--- config.mk ---
export PLATFORM = asap7
export DESIGN_NAME = sevenseg_scan_ctrl_flat
export DESIGN_NICKNAME = d
export VERILOG_FILES = /design/src/rtl/sevenseg_pkg.sv /design/src/rtl/sevenseg_scan_ctrl_if.sv /design/src/rtl/hex7seg.sv /design/src/rtl/sevenseg_scan_ctrl.sv /design/src/flat_wrapper.sv
export SDC_FILE = /design/constraint.sdc
export NUM_CORES = 1
export LEC_CHECK = 0
export BUFFER_PORTS_ARGS = -buffer_cell BUFx2_ASAP7_75t_R
export CORE_MARGIN = 1.2
export CORE_UTILIZATION = 28
export CORNER = BC
export DETAILED_ROUTE_END_ITERATION = 10
export GPL_ROUTABILITY_DRIVEN = 0
export HOLD_SLACK_MARGIN = 5.0
export PLACE_DENSITY = 0.43
export SLEW_MARGIN = 30
export SYNTH_ARGS = -nofsm -noshare
export SYNTH_HDL_FRONTEND = slang
export SYNTH_SLANG_ARGS = --single-unit
export TNS_END_PERCENT = 50
--- constraint.sdc ---
# times in ps, capacitances in fF
create_clock -name clk -period 335 [get_ports clk]
set_input_delay 33.5 -clock clk [delete_from_list [all_inputs] [get_ports clk]]
set_output_delay 33.5 -clock clk [all_outputs]
set_load 2 [all_outputs]
--- src/rtl/sevenseg_pkg.sv ---
// sevenseg_pkg: shared types and constants for the seven-segment scan controller.
//   scan_state_t  - per-slot FSM state (BLANK, DRIVE)
//   SEG_OFF       - all segments dark (active-low)
//   AN_OFF        - all anodes off (active-low)
//   NUM_DIGITS    - digits sharing the cathode bus
package sevenseg_pkg;

    typedef enum logic {
        BLANK = 1'b0,
        DRIVE = 1'b1
    } scan_state_t;

    localparam logic [6:0]  SEG_OFF    = 7'h7F;
    localparam logic [3:0]  AN_OFF     = 4'hF;
    localparam int unsigned NUM_DIGITS = 4;

endpackage

--- src/rtl/sevenseg_scan_ctrl_if.sv ---
// sevenseg_scan_ctrl_if: data-load and display-pin bundle of the scan controller.
//   load        - single-cycle request to capture display data
//   value_in    - one hex nibble per digit, digit 0 in [3:0]
//   dp_in       - decimal point per digit, 1 = lit
//   en_in       - digit enable, 0 = dark
//   an          - anode drives, active-low
//   seg         - segments a..g (bit 0 = a), active-low
//   dp          - decimal point, active-low
//   frame_done  - one-cycle pulse after the last slot of each frame
// master: the value source; slave: the scan controller.
interface sevenseg_scan_ctrl_if;
    import sevenseg_pkg::*;

    logic                    load;
    logic [4*NUM_DIGITS-1:0] value_in;
    logic [NUM_DIGITS-1:0]   dp_in;
    logic [NUM_DIGITS-1:0]   en_in;
    logic [NUM_DIGITS-1:0]   an;
    logic [6:0]              seg;
    logic                    dp;
    logic                    frame_done;

    modport master (
        output load, value_in, dp_in, en_in,
        input  an, seg, dp, frame_done
    );

    modport slave (
        input  load, value_in, dp_in, en_in,
        output an, seg, dp, frame_done
    );

endinterface

--- src/rtl/hex7seg.sv ---
// hex7seg: combinational nibble to active-low seven-segment glyph (0-9, A, b, C, d, E, F).
//   nib - hex digit
//   seg - segments a..g, bit 0 = a, 0 = lit
module hex7seg (
    input  logic [3:0] nib,
    output logic [6:0] seg
);
    import sevenseg_pkg::*;

    always_comb begin
        seg = SEG_OFF;
        case (nib)
            4'h0: seg = 7'h40;
            4'h1: seg = 7'h79;
            4'h2: seg = 7'h24;
            4'h3: seg = 7'h30;
            4'h4: seg = 7'h19;
            4'h5: seg = 7'h12;
            4'h6: seg = 7'h02;
            4'h7: seg = 7'h78;
            4'h8: seg = 7'h00;
            4'h9: seg = 7'h10;
            4'hA: seg = 7'h08;
            4'hB: seg = 7'h03;
            4'hC: seg = 7'h46;
            4'hD: seg = 7'h21;
            4'hE: seg = 7'h06;
            4'hF: seg = 7'h0E;
        endcase
    end

endmodule

--- src/rtl/sevenseg_scan_ctrl.sv ---
// sevenseg_scan_ctrl: time-multiplexed scan of four digits on a shared cathode bus.
// Each digit slot is TICK_DIV cycles; the first BLANK_CYCLES of a slot keep all
// anodes off to suppress ghosting. Display data is double-buffered and only
// becomes active on the frame boundary (last cycle of digit 3's slot).
//   clk  - system clock
//   rst  - asynchronous reset, active-low
//   bus  - sevenseg_scan_ctrl_if.slave (load/value_in/dp_in/en_in in,
//          an/seg/dp/frame_done out, all outputs registered)
// Optional build macro SEVENSEG_LEADING_ZERO_BLANK_EN: suppress leading-zero
// digits (digit 0 always shown; a suppressed digit with dp set shows dp only).
module sevenseg_scan_ctrl
    import sevenseg_pkg::*;
#(
    parameter int unsigned TICK_DIV     = 100_000,
    parameter int unsigned BLANK_CYCLES = 1_000
) (
    input  logic                clk,
    input  logic                rst,
    sevenseg_scan_ctrl_if.slave bus
);
    localparam int unsigned CW = $clog2(TICK_DIV);
    localparam int unsigned DW = $clog2(NUM_DIGITS);
    localparam int unsigned VW = 4 * NUM_DIGITS;

    localparam logic [CW-1:0] CNT_LAST       = CW'(TICK_DIV - 1);
    localparam logic [CW-1:0] CNT_BLANK_LAST = CW'(BLANK_CYCLES - 1);
    localparam logic [DW-1:0] DIG_LAST       = DW'(NUM_DIGITS - 1);

    logic [CW-1:0]         cnt;
    logic [DW-1:0]         d;
    logic                  cnt_wrap;
    logic                  boundary;
    scan_state_t           state, state_nx;

    logic [VW-1:0]         act_val, pend_val;
    logic [NUM_DIGITS-1:0] act_dp, act_en, pend_dp, pend_en;
    logic                  pend;

    logic [3:0]            nib;
    logic [6:0]            seg_dec;
    logic                  show;
    logic [NUM_DIGITS-1:0] an_nx, an_q;
    logic [6:0]            seg_nx, seg_q;
    logic                  dp_nx, dp_q, fd_q;

    assign cnt_wrap = (cnt == CNT_LAST);
    assign boundary = cnt_wrap && (d == DIG_LAST);

    always_ff @(posedge clk or negedge rst) begin
        if (!rst) begin
            cnt <= '0;
            d   <= '0;
        end else if (cnt_wrap) begin
            cnt <= '0;
            d   <= (d == DIG_LAST) ? '0 : d + DW'(1);
        end else begin
            cnt <= cnt + CW'(1);
        end
    end

    always_ff @(posedge clk or negedge rst) begin
        if (!rst) state <= BLANK;
        else      state <= state_nx;
    end

    always_comb begin
        state_nx = state;
        case (state)
            BLANK: if (cnt == CNT_BLANK_LAST) state_nx = DRIVE;
            DRIVE: if (cnt_wrap)              state_nx = BLANK;
            default: state_nx = BLANK;
        endcase
    end

    // A load on the boundary cycle goes straight to the active set; otherwise
    // it parks in pending, which is promoted (and cleared) at the boundary.
    always_ff @(posedge clk or negedge rst) begin
        if (!rst) begin
            act_val  <= '0;
            act_dp   <= '0;
            act_en   <= '1;
            pend_val <= '0;
            pend_dp  <= '0;
            pend_en  <= '0;
            pend     <= 1'b0;
        end else if (boundary) begin
            if (bus.load) begin
                act_val <= bus.value_in;
                act_dp  <= bus.dp_in;
                act_en  <= bus.en_in;
            end else if (pend) begin
                act_val <= pend_val;
                act_dp  <= pend_dp;
                act_en  <= pend_en;
            end
            pend <= 1'b0;
        end else if (bus.load) begin
            pend_val <= bus.value_in;
            pend_dp  <= bus.dp_in;
            pend_en  <= bus.en_in;
            pend     <= 1'b1;
        end
    end

    assign nib = act_val[{d, 2'b00} +: 4];

    hex7seg u_dec (
        .nib (nib),
        .seg (seg_dec)
    );

`ifdef SEVENSEG_LEADING_ZERO_BLANK_EN
    // lz[i]: nibble i and every higher nibble are zero; digit 0 never qualifies.
    logic [NUM_DIGITS-1:0] lz;
    always_comb begin
        lz = '0;
        for (int unsigned i = 1; i < NUM_DIGITS; i++) begin
            lz[i] = ((act_val >> (4 * i)) == '0);
        end
    end
`endif

    always_comb begin
        an_nx  = AN_OFF;
        seg_nx = SEG_OFF;
        dp_nx  = 1'b1;
        show   = 1'b0;
        if (state == DRIVE) begin
            seg_nx = seg_dec;
            dp_nx  = ~act_dp[d];
            show   = act_en[d];
`ifdef SEVENSEG_LEADING_ZERO_BLANK_EN
            if (lz[d]) begin
                if (act_dp[d]) seg_nx = SEG_OFF;
                else           show   = 1'b0;
            end
`endif
            if (show) an_nx[d] = 1'b0;
        end
    end

    always_ff @(posedge clk or negedge rst) begin
        if (!rst) begin
            an_q  <= AN_OFF;
            seg_q <= SEG_OFF;
            dp_q  <= 1'b1;
            fd_q  <= 1'b0;
        end else begin
            an_q  <= an_nx;
            seg_q <= seg_nx;
            dp_q  <= dp_nx;
            fd_q  <= boundary;
        end
    end

    assign bus.an         = an_q;
    assign bus.seg        = seg_q;
    assign bus.dp         = dp_q;
    assign bus.frame_done = fd_q;

endmodule
--- src/flat_wrapper.sv ---
// flat-port wrapper written by rule: the top's interface ports become plain ports
module sevenseg_scan_ctrl_flat import sevenseg_pkg::*;
#(
    parameter int unsigned TICK_DIV     = 100_000,
    parameter int unsigned BLANK_CYCLES = 1_000
)
  (clk, rst, bus_load, bus_value_in, bus_dp_in, bus_en_in, bus_an, bus_seg, bus_dp, bus_frame_done);
  sevenseg_scan_ctrl_if bus_i ();
  input  logic clk;
  input  logic rst;
  input wire logic [$bits(bus_i.load)-1:0] bus_load;
  input wire logic [$bits(bus_i.value_in)-1:0] bus_value_in;
  input wire logic [$bits(bus_i.dp_in)-1:0] bus_dp_in;
  input wire logic [$bits(bus_i.en_in)-1:0] bus_en_in;
  output wire logic [$bits(bus_i.an)-1:0] bus_an;
  output wire logic [$bits(bus_i.seg)-1:0] bus_seg;
  output wire logic [$bits(bus_i.dp)-1:0] bus_dp;
  output wire logic [$bits(bus_i.frame_done)-1:0] bus_frame_done;
  assign bus_i.load = bus_load;
  assign bus_i.value_in = bus_value_in;
  assign bus_i.dp_in = bus_dp_in;
  assign bus_i.en_in = bus_en_in;
  assign bus_an = bus_i.an;
  assign bus_seg = bus_i.seg;
  assign bus_dp = bus_i.dp;
  assign bus_frame_done = bus_i.frame_done;
  sevenseg_scan_ctrl #(.TICK_DIV(TICK_DIV), .BLANK_CYCLES(BLANK_CYCLES)) u_core (.clk(clk), .rst(rst), .bus(bus_i));
endmodule
Word-level counts from Yosys, hierarchy flattened
Memory sizes are Yosys's and may differ from the RTL's.
Cells that the tools add are included.
{"block": "word_totals", "register_bits": 82, "in_bits": 27, "mem_bits_ro": 112, "out_inout_bits": 13, "word_cells": 56, "mem_count": 1}
{"block": "op_classes", "eq_ne": 3, "bitwise": 4, "shifts": 1, "n_reduce_logical": 6, "n_lt_le_gt_ge": 2, "n_addsub": 2, "muxes": 23}
{"name": "(no name shown)", "words": 16, "word_bits": 7, "read_ports": 1, "rd_clocked_by_memory_dff": 0, "write_ports": 0, "line": "hex7seg.sv:12", "text": "case (nib)"}
{"cell": "$mux W16", "count": 2}
{"cell": "$mux W4", "count": 6}
{"cell": "$add A17 B1 Y17 const B", "count": 1}
{"cell": "$eq A17 B10 Y1 const B", "count": 1}
{"cell": "$eq A17 B17 Y1 const B", "count": 1}
{"cell": "$mux W17", "count": 1}
{"cell": "$shiftx A16 B5 Y4", "count": 1}
{"cell": "$mux W1", "count": 8}
{"cell": "$mux W7", "count": 1}
{"cell": "$bmux W1 S2", "count": 2}
{"cell": "$not A4 Y4", "count": 1}
{"cell": "$reduce_and A2 Y1", "count": 2}
{"cell": "$reduce_bool A2 Y1", "count": 2}
{"cell": "$lt A2 B3 Y1 const B", "count": 1}
{"cell": "$not A1 Y1", "count": 3}
{"cell": "$add A2 B1 Y2 const B", "count": 1}
{"cell": "$demux W1 S2", "count": 1}
{"cell": "$eq A2 B2 Y1 const B", "count": 1}
{"cell": "$ge A2 B1 Y1 const B", "count": 1}
{"cell": "$logic_and A1 B1 Y1", "count": 2}
{"cell": "$mux W2", "count": 1}
{"cell": "$pmux W1 S2", "count": 1}

Longest topological paths before layout
Gate-level depths: netlist of the first run.
{"block": "depth", "ltp_word": 7, "mapped_depth": 9, "depth_no_buf": 7}

Hierarchy
Synthesis of the first run repeated with hierarchy kept, for this count alone.
{"block": "unflattened", "hier_cells": 404, "area_unflattened_um2": 63.525}
{"mod": "sevenseg_scan_ctrl", "area_each_um2": 60.361, "seq_area_each_um2": 31.085, "n_inst": 1, "cells_per_inst": 372}
{"mod": "hex7seg", "area_each_um2": 3.164, "seq_area_each_um2": 0.000, "n_inst": 1, "cells_per_inst": 32}

Worst setup path after synthesis of the first run
No wires, ideal clock.
{"block": "synth_path", "path_kind": "register to register", "startpoint": "register u_core.cnt[0]", "endpoint": "register u_core.cnt[16]", "setup_slack_ps": 104.3, "arrival_ps": 216.1, "path_buffers": 0, "setup_ps": 14.7, "period_less_slack_ps": 230.7, "required_ps": 320.3, "path_stages_with_launch": 6, "path_cell_list": "DFFASRHQNx1 OR5x2 OR3x1 OR5x1 XOR2x2 AND2x2"}
{"block": "synth_via", "elab_chain_len": 2, "elab_cells_between_ends": 3, "cone_classes": "add/sub (1); eq/ne (1); mux (1)"}
{"element": "start: declaration", "line": "sevenseg_scan_ctrl.sv:29", "text": "logic [CW-1:0] cnt;"}
{"element": "start signal: assignment", "line": "sevenseg_scan_ctrl.sv:57", "text": "cnt <= cnt + CW'(1);"}
{"element": "$add A17 B1 Y17 / $eq A17 B17 Y1 (equally long branches)", "line": "sevenseg_scan_ctrl.sv:57, sevenseg_scan_ctrl.sv:46"}
{"element": "$mux W17 (*)", "line": "sevenseg_scan_ctrl.sv:53", "text": "end else if (cnt_wrap) begin"}
Mark *: on every way between the ends. The rest lies on a longest branch, timed or not.
A chain may end at the register's enable or synchronous reset.

Worst setup path in the final report of the first run
{"block": "layout_path", "startpoint": "register u_core.cnt[0]", "endpoint": "register u_core.pend_dp[0]"}
{"block": "layout_via", "elab_chain_len": 4}
{"element": "$eq A17 B17 Y1", "line": "sevenseg_scan_ctrl.sv:46", "text": "assign cnt_wrap = (cnt == CNT_LAST);"}
{"element": "$logic_and A1 B1 Y1", "line": "sevenseg_scan_ctrl.sv:47", "text": "assign boundary = cnt_wrap && (d == DIG_LAST);"}
{"element": "$not A1 Y1 (no line)"}
{"element": "$reduce_and A2 Y1 (no line)"}
{"element": "end signal: assignment", "line": "sevenseg_scan_ctrl.sv:99", "text": "pend_dp <= bus.dp_in;"}
{"element": "end: declaration", "line": "sevenseg_scan_ctrl.sv:36", "text": "logic [NUM_DIGITS-1:0] act_dp, act_en, pend_dp, pend_en;"}
Every way passes these cells.

==> results of run 1 <==
-- area by class of cell --
type                            count  share of cell area, %
Clock buffer                       13                   1.67
Clock inverter                      2                  0.241
Inverter                           56                   3.57
Multi-Input combinational cell    217                   35.0
Sequential cell                    82                   42.8
Tap cell                          108                   4.34
Tie cell                           82                   4.94
Timing Repair Buffer               71                   7.45
-- state kept, by name, indices dropped and copies added (netlist names) --
| signal | cells |
|---|---|
| u_core.bus.seg | 7 |
| u_core.act_en | 4 |
| u_core.pend_dp | 4 |
| u_core.state | 1 |
| u_core.pend_val | 16 |
| u_core.act_val | 16 |
| u_core.pend | 1 |
| u_core.d | 2 |
| u_core.pend_en | 4 |
| u_core.bus.frame_done | 1 |
| u_core.bus.an | 4 |
| u_core.cnt | 17 |
| u_core.act_dp | 4 |
| u_core.bus.dp | 1 |
-- kinds of logic after synthesis --
group                    Yosys count  share of synthesized area, %
AO/OA/AOI/OAI                    114                          24.4
XOR/XNOR                          10                          2.61
adder cells (fa/ha/maj)            1                         0.214
buffers and inverters             78                          7.98
flip-flops                        82                          50.6
other                              1                        0.0712
AND/OR/NAND/NOR                   92                          14.2
-- placed cells by master (no fill, tap or decap), drive strengths merged, types with 8 or more instances in the layout --
master / netlist / final
NAND2: 13 / 13
BUF: 22 / 84
OAI22: 23 / 23
AO21: 31 / 31
OR4: 8 / 8
AOI22: 24 / 24
AND3: 8 / 8
TIEHI: 1 / 82
OA211: 8 / 8
INV: 56 / 58
DFFASRHQN: 82 / 82
AND2: 9 / 9
NOR2: 31 / 31
-- power groups by stage --
| stage | Sequential, mW | Combinational (mW) | Clock, mW |
|---|---|---|---|
| 6_report | 0.300 | 0.0770 | 0.208 |
| 5_1_grt | 0.300 | 0.0825 | 0.225 |
| 4_1_cts | 0.300 | 0.0778 | 0.214 |
| 3_5_place_dp | 0.308 | 0.0715 | 0 |
| 3_3_place_gp | 0.308 | 0.0711 | 0 |
| 2_1_floorplan | 0.308 | 0.0500 | 0 |
-- worst max-delay path: cells and delay by family, from the launching register on --
| family | cells | cell delay [ps] |
|---|---|---|
| buffers and inverters | 1 | 34 |
| AND/OR/NAND/NOR | 3 | 106 |
| flip-flops | 1 | 54 |
| AO/OA/AOI/OAI | 2 | 55 |
-- per-layer routing --
| layer | GRT usage [%] | vias to the layer above | part of all wire, % |
|---|---|---|---|
| M1 | - | 1504 | - |
| M2 | 12.1 | 2261 | 45 |
| M3 | 9.01 | 135 | 47 |
| M4 | 1.65 | 30 | 5.7 |
| M5 | 1.47 | 0 | 2.4 |
| M6 | 0 | 0 | 0 |
| M7 | 0 | - | 0 |
-- worst max-delay path by stage --
stage / slack (ps) / depth (start not counted) / startpoint / to
floorplan: 104 / 5 / u_core.cnt[0] / u_core.cnt[16]
global placement: 70 / 6 / u_core.cnt[0] / u_core.pend_en[1]
detailed placement: 68 / 6 / u_core.cnt[0] / u_core.pend_dp[0]
CTS: 64 / 6 / u_core.cnt[0] / u_core.pend_dp[0]
global route: 55 / 6 / u_core.cnt[0] / u_core.pend_dp[0]
finish: 63 / 6 / u_core.cnt[0] / u_core.pend_dp[0]
==> flow_metrics.tcl, run 1 <==
set metrics [dict create \
    outcome "finished, final reports clean" \
    yosysWarnings 1 \
    syn-cell-area_sq_um 61.4 \
    grt_util_all_layers_pct 4.94 \
    drtIter0Drc 125 \
    pwr-share-clk_pct 35.5 \
    root_buffer "BUFx4" \
    areaGrowthSynthToFinish_pct 18.2 \
    postSynthCellCount 378 \
    synth-async-reset-ratio_pct 100 \
    nets 546 \
    synth_seq_area_share_pct 50.6 \
    r2r-start "u_core.cnt[0]" \
    via_per_inst 6.23 \
    cp.required_ps 370 \
    drc 0 \
    leakage_nw 35.7 \
    cp_cell_sequence "OR5x2, OR5x1, OA31x2, BUFx6f, NOR2x1, AO21x1" \
    grt_pass1_wl_um 1900 \
    grt_pass1_vias 3634 \
    cts.repair.resized 0 \
    cts_tree "built" \
    overflow 0 \
    synth-main-ff-cell "DFFASRHQNx1" \
    first_pass_iters 4 \
    switching_power_mw 0.180 \
    hold_slack_ps 8.88 \
    portBuffers 39 \
    dp_hpwl_um 840 \
    period_needed_ps 272 \
    fin_cells 631 \
    cts.hold.buffers_added 24 \
    cts_buffer_depth 2 \
    slowest_delay_ps 54 \
    slew_violations 0 \
    initial_utilization_pct 28.6 \
    cap_violations 0 \
    cp_max_fo 28 \
    cts_made_buffers 9 \
    skew_ps 3.14 \
    crit_path_top_delay_cell "OR5x2" \
    synthTopCellsByCount "DFFASRHQNx1, INVx1, AO21x1, NOR2x1, AOI22x1" \
    fin_total_pwr_mw 0.585 \
    grt_max_degree 45 \
    arrival_ps 307 \
    rsz0062_at_grt "no" \
    crit_path_end_kind "flip-flop" \
    cts_setup_buffers 0 \
    max_slew_margin_pct 46.4 \
    hold_path.startpoint "bus_dp_in[3]" \
    regArea_sq_um 31.1 \
    p_int_mw 0.405 \
    p_comb_share_pct 13.2 \
    finalSetupViolCount 0 \
    die_h_um 17.2 \
    fillers 1035 \
    worst_pin_slew_ps 171 \
    r2r_cells 6 \
    clk_latency_ps 48 \
    dr_wl_m4_um 67 \
    placedCellCount 592 \
    dp_slack_ps 68.0 \
    yosysUniqueCellTypes 40 \
    cts_sinks 82 \
    power-per-cell-area_nw_per_um2 8060 \
    reg2reg_to "u_core.pend_dp[0]" \
    fmax_mhz 3670 \
    dpl_cell_area_sq_um 69.5 \
    regToRegSetupSlack_ps 63 \
    crit_type "reg2reg" \
    startpoint_type "flip-flop" \
    vias 3930 \
    fin_util_pct 33.8 \
    core_area_sq_um 215 \
    setup_tns_ps 0 \
    post_drt_wl_per_cell_um 1.86 \
    layout-drive-gt1-share_pct 26.4 \
    hold_depth 3 \
    ios 40 \
    seq_power_share_pct 51.3 \
    hold_class "in2reg" \
    hold_end "u_core.pend_dp[3]" \
    synth.top_cell.area_share_pct 50.6 \
    avgSynthCellArea_sq_um 0.163 \
    setup_ws_ps 62.6 \
    drt_wl_total_um 1170 \
    core.rowCount 54 \
    period_share_pct 81.3 \
    ant_nets 0 \
    yosysMostFrequentCell "DFFASRHQNx1" \
    hold_viol 0 \
    synth_top_area_cell "DFFASRHQNx1" \
    cts.reportedPaths.clkPinSlew_ps 20 \
    synth_area_leaders "DFFASRHQNx1, AOI22x1, OAI22x1" \
    die_area_sq_um 296 \
    n_antenna_cell 0 \
    dr_wl_m3_um 546 \
    final_area_sq_um 72.6 \
    ys_seq_elements 82 \
    die_w_um 17.2 \
    switching_share_pct 30.7 \
    htreeDepth 3 \
    vdd_drop_max_mv 1.97 \
    wl_m2_um 531 \
    multi_input_area_sq_um 25.4 \
]
(Power assumes the default switching activity.)
==> inputs of run 2 (changes only) <==
Settings changed: ABC_AREA set to 1, PLACE_DENSITY 0.43 to 0.42.
Clock period 335 ps to 280 ps, I/O delays scaled along.
==> run 2 against run 1 <==
Area after synthesis rose by 20%; global-route usage rose by 0.51 points; clock skew rose by 1.3 ps; first-iteration DRC count fell by 54%; register-to-register slack got worse by 23 ps; critical path type unchanged; core utilization rose by 0.81 points; highest routed layer unchanged; largest cell class is now multi-input combinational cells.
==> flow_metrics.tcl, run 2 <==
set metrics [dict create \
    dpl_cell_area_sq_um 83.0 \
    m4_usage_pct 1.33 \
    busiest_layer "M2" \
    drt_wl_total_um 1480 \
    overflow 0 \
    via_per_inst 5.95 \
    outcome "finished, final reports clean" \
    core.rowCount 59 \
    fmax_mhz 4160 \
    leakage_nw 44.4 \
    cts_made_buffers 9 \
    setup_tns_ps 0 \
    drc 0 \
    cp_max_fo 41 \
    areaGrowthSynthToFinish_pct 20.8 \
    root_buffer "BUFx4" \
    n_antenna_cell 0 \
    layout-drive-gt1-share_pct 20.2 \
    arrival_ps 286 \
    synth_comb_area_leader "simple AND/OR/NAND/NOR gates" \
    core_area_sq_um 258 \
    drtIter0Drc 58 \
    pwr-share-clk_pct 42.2 \
    fillers 1277 \
    switching_power_mw 0.267 \
    startpoint_type "flip-flop" \
    m2_usage_pct 12.9 \
    yosysUniqueCellTypes 28 \
    synthXorXnorAreaFrac_pct 2.39 \
    cts_sinks 82 \
    regMostFlops "u_core.cnt" \
    crit_path_end_kind "flip-flop" \
    post_drt_wl_per_cell_um 1.77 \
    p_comb_share_pct 15.1 \
    ys_seq_elements 82 \
    die_area_sq_um 348 \
    clk_latency_ps 51 \
    layout_commonest_cell "NAND2x1" \
    yosys.area_share.simple_pct 29.7 \
    portBuffers 39 \
    die_h_um 18.6 \
    cts_setup_buffers 0 \
    ios 40 \
    htreeDepth 3 \
    largest_reg_flops 17 \
    grt_pass1_vias 4799 \
    seq_power_share_pct 42.7 \
    nets 740 \
    synth.top_cell.area_share_pct 42.1 \
    synth-main-ff-cell "DFFASRHQNx1" \
    grt_pass1_wl_um 2430 \
    cp.required_ps 325 \
    initial_utilization_pct 28.6 \
    synth_compound_area_share_pct 17.8 \
    vias 4974 \
    cts_tree "built" \
    finalSetupViolCount 0 \
    synthAdderAreaFrac_pct 0 \
    grt_max_degree 49 \
    cts_buffer_depth 2 \
    synth-async-reset-ratio_pct 100 \
    final_cell_mix "NAND2x1, BUFx2, INVx1, DFFASRHQNx1, TIEHIx1" \
    grt_util_all_layers_pct 5.44 \
    syn-cell-area_sq_um 73.9 \
    worst_pin_slew_ps 138 \
    postSynthCellCount 546 \
    switching_share_pct 36.1 \
    final_area_sq_um 89.3 \
    period_share_pct 85.9 \
    cts.repair.resized 0 \
    ant_nets 0 \
    vdd_drop_max_mv 2.91 \
    die_w_um 18.6 \
    synth_top_area_cell "DFFASRHQNx1" \
    power-per-cell-area_nw_per_um2 8280 \
    p_int_mw 0.472 \
    dp_hpwl_um 1020 \
    hold_class "in2async" \
    first_pass_iters 2 \
    skew_ps 4.40 \
    yosysMostFrequentCell "NAND2x1" \
    synth_seq_area_share_pct 42.1 \
    grtUsagem3_pct 10.8 \
    synth_area_leaders "DFFASRHQNx1, NAND2x1, OAI21x1" \
    cts.reportedPaths.clkPinSlew_ps 23 \
    max_slew_margin_pct 56.9 \
    hold_viol 0 \
    slew_violations 0 \
    rsz0062_at_grt "no" \
    avgSynthCellArea_sq_um 0.135 \
    period_needed_ps 241 \
    cap_violations 0 \
    reg_top3 "u_core.cnt (17), u_core.act_val (16), u_core.pend_val (16)" \
    yosysWarnings 1 \
    crit_type "reg2reg" \
    synthTopCellsByCount "NAND2x1, DFFASRHQNx1, INVx1" \
]
[run 2: cell count changes in the layout (fill, tap and decap cells not counted), moves of 13 or more]
cell and delta:
AOI21x1 +13, AOI22x1 -22, OAI21x1 +63, OAI22x1 -23, INVx1 +30, BUFx2 +22
NAND2x1 +89, NAND3x1 +26, NOR2x1 +28
[run 2: path summary, 6_finish.rpt]
kind	cells after the start	endpoint	startpoint	slack (ps)
setup / recovery	7	u_core.act_val[4]	u_core.d[1]	39
hold / removal	3	u_core.cnt[10]	rst	6
setup reg to reg	7	u_core.act_val[4]	u_core.d[1]	39
hold reg to reg	0	u_core.cnt[0]	u_core.cnt[0]	39
max in group asynchronous	3	u_core.act_en[3]	rst	232
min in group clk	5	u_core.pend_val[8]	bus_value_in[8]	12
[run 2: layout make-up]
type	instances	area (sq um)	share of cell area [%]
multi-input cells	353	37.0	41.4
repair buffers	101	7.83	8.77
flip-flops and latches	82	31.1	34.8
clock buffers	10	1.15	1.29
clock inverters	6	1.49	1.67
tie cells	82	3.59	4.02
well taps	118	3.44	3.85
inverters	84	3.72	4.16
[run 2: power groups by stage]
stage | clock network [mW] | registers (mW) | logic [mW]
floorplan | 0 | 0.325 | 0.0699
detailed placement | 0 | 0.326 | 0.0971
CTS | 0.320 | 0.316 | 0.113
finish | 0.312 | 0.316 | 0.112
global placement | 0 | 0.325 | 0.0968
global route | 0.335 | 0.317 | 0.120
[run 2: kinds of logic (layout without fill, tap and decap cells)]
logic type	Yosys count	count (layout)
flip-flops	82	82
XOR/XNOR	11	11
AND/OR/NAND/NOR	222	222
AO/OA/AOI/OAI	120	120
other	1	82
buffers and inverters	110	201
[run 2: repair_timing]
action,CTS,global route
hold buffers,50,0
hold endpoints to repair,38,0
endpoints found under the setup margin,0,0
[run 2: metal layers]
metal,part of all wire [%],wire length (um)
M7,0,0
M3,48,714
M2,44,651
M4,5.3,78
M5,2.4,36
M6,0,0
[run 2: per-stage QoR]
step                      instances  hold WS [ps]  worst slack, ps  util [%]  power, mW
after floorplan                 627          2.21             67.6         -      0.395
after global placement          770          39.8             53.2      32.2      0.422
after detailed placement        770          39.9             50.6      32.2      0.423
after CTS                       836          8.90             48.6      34.6      0.749
after global routing            836          8.86             37.3      34.6      0.771
final                           836          6.35             39.5      34.6      0.739
[run 2: critical path: stages (launching register included)]
cell	delay (ps)
DFFASRHQNx1	46
BUFx3	27
NOR2x1	29
INVx1	25
NOR3x2	18
BUFx6f	23
NAND3x1	27
NAND2x1	8
==> inputs of run 3 (changes only) <==
Settings changed: REMOVE_ABC_BUFFERS set to 1.
==> run 3 against run 2 <==
Design area shrank 0.77%; sequential power is essentially flat; hold slack gained 7.8 ps; critical path depth grew 2; largest cell class unchanged.
==> flow_metrics.tcl, run 3 (synthesis gave the netlist of run 2 again) <==
set metrics [dict create \
    regToRegSetupSlack_ps 41 \
    worst_pin_slew_ps 151 \
    fillers 1290 \
    grt_pass1_vias 4939 \
    r2r_cells 9 \
    cts.repair.resized 0 \
    fin_total_pwr_mw 0.727 \
    grt_max_degree 44 \
    period_share_pct 85.4 \
    period_needed_ps 239 \
    hold_viol 0 \
    cts_made_buffers 9 \
    nets 743 \
    cts_sinks 82 \
    final_cell_mix "NAND2x1, BUFx2, INVx1, DFFASRHQNx1, TIEHIx1" \
    ant_nets 0 \
    vias 5023 \
    slowest_delay_ps 55 \
    grt_util_all_layers_pct 5.68 \
    crit_path_end_kind "flip-flop" \
    cts_tree "built" \
    cp.required_ps 315 \
    n_antenna_cell 0 \
    regArea_sq_um 31.1 \
    root_buffer "BUFx4" \
    hold_end "u_core.pend_val[5]" \
    grt_pass1_wl_um 2510 \
    die_area_sq_um 348 \
    layout_commonest_cell "NAND2x1" \
    dr_wl_m4_um 59 \
    fin_util_pct 34.3 \
    cts_setup_buffers 0 \
    ios 40 \
    cts_buffer_depth 2 \
    cpLargestDelayFamily "simple AND/OR/NAND/NOR gates" \
    reg2reg_to "u_core.act_val[14]" \
    via_per_inst 5.99 \
    overflow 0 \
    portBuffers 39 \
    arrival_ps 274 \
    hold_path.startpoint "bus_value_in[5]" \
    layout-drive-gt1-share_pct 20.4 \
    fmax_mhz 4180 \
    crit_type "reg2reg" \
    multi_input_area_sq_um 37.0 \
    vdd_drop_max_mv 2.47 \
    max_slew_margin_pct 52.8 \
    largest_reg_flops 17 \
    post_drt_wl_per_cell_um 1.82 \
    cpMostUsedCell "NAND2x2" \
    r2r-start "u_core.cnt[0]" \
    regMostFlops "u_core.cnt" \
    cp_max_fo 18 \
    outcome "finished, final reports clean" \
    finalSetupViolCount 0 \
    leakage_nw 44.6 \
    core.rowCount 59 \
    slew_violations 0 \
    die_w_um 18.6 \
    hold_class "in2reg" \
    dr_wl_m3_um 748 \
    initial_utilization_pct 28.6 \
    first_pass_iters 2 \
    crit_path_top_delay_cell "DFFASRHQNx1" \
    core_area_sq_um 258 \
    dp_hpwl_um 1070 \
    drc 0 \
    power-per-cell-area_nw_per_um2 8210 \
    clk_latency_ps 48 \
    reg_top3 "u_core.cnt (17), u_core.act_val (16), u_core.pend_val (16)" \
    die_h_um 18.6 \
    cap_violations 0 \
    hold_depth 5 \
    cts.reportedPaths.clkPinSlew_ps 20 \
    skew_ps 3.28 \
    crit_buf_inv 1 \
    setup_tns_ps 0 \
    cp_cell_sequence "NOR2x2, NAND2x2, NOR2x1, NAND2x2, NOR2x2, NAND2x2, BUFx6f, OAI21x1, NAND2x1" \
    areaGrowthSynthToFinish_pct 19.9 \
    drt_wl_total_um 1520 \
    drtIter0Drc 101 \
    rsz0062_at_grt "no" \
    startpoint_type "flip-flop" \
    htreeDepth 3 \
    wl_m2_um 671 \
]
==> run 3: how the worst max path moves through the flow <==
stage,start,end,slack (ps),depth (start not counted)
3_5_place_dp,u_core.cnt[0],u_core.act_val[2],46,9
3_3_place_gp,u_core.cnt[0],u_core.act_val[2],49,9
4_1_cts,u_core.cnt[0],u_core.act_val[8],43,9
5_1_grt,u_core.cnt[0],u_core.act_val[8],31,9
2_1_floorplan,u_core.d[0],u_core.act_dp[0],-87,5
6_report,u_core.cnt[0],u_core.act_val[14],41,9
==> run 3: timing repair <==
item,4_1_cts,5_1_grt
hold buffers,49,0
setup endpoints to repair,0,0
endpoints found under the hold margin,25,0
==> run 3: cell type report <==
cell class                      instances  area share, %
Multi-Input combinational cell        353           41.7
Sequential cell                        82           35.1
Timing Repair Buffer                  104           9.08
Inverter                               84           4.20
Tie cell                               82           4.05
Tap cell                              118           3.88
Clock buffer                           14           1.86
Clock inverter                          1         0.0987
==> run 3: worst min-delay path: cells and delay by family <==
| family | cells | cell delay (ps) |
|---|---|---|
| buf+inv | 3 | 35 |
| simple gates | 2 | 13 |
==> run 3: power by group <==
group / leakage [nW] / switching (mW) / internal [mW]
clock network: 1.37 / 0.155 / 0.144
registers: 9.05 / 0.00859 / 0.308
logic: 34.2 / 0.0677 / 0.0439
total: 44.6 / 0.231 / 0.496
==> run 3: per-layer routing <==
| layer | track usage (%) | share of wire [%] | vias up |
|---|---|---|---|
| M7 | 0 | 0 | - |
| M3 | 11.2 | 49 | 123 |
| M5 | 1.86 | 2.8 | 0 |
| M1 | - | - | 1969 |
| M2 | 13.5 | 44 | 2899 |
| M4 | 1.17 | 3.9 | 32 |
| M6 | 0 | 0 | 0 |
==> run 3: metrics by stage <==
stage               hold WS, ps  std cells  setup slack (ps)  area [sq um]
floorplan                  2.21        601             -87.5          75.2
global placement           40.4        774              49.2          83.3
detailed placement         41.9        774              46.2          83.3
CTS                        11.8        838              42.8          88.6
global route               12.0        838              30.9          88.6
finish                     14.1        838              40.9          88.6
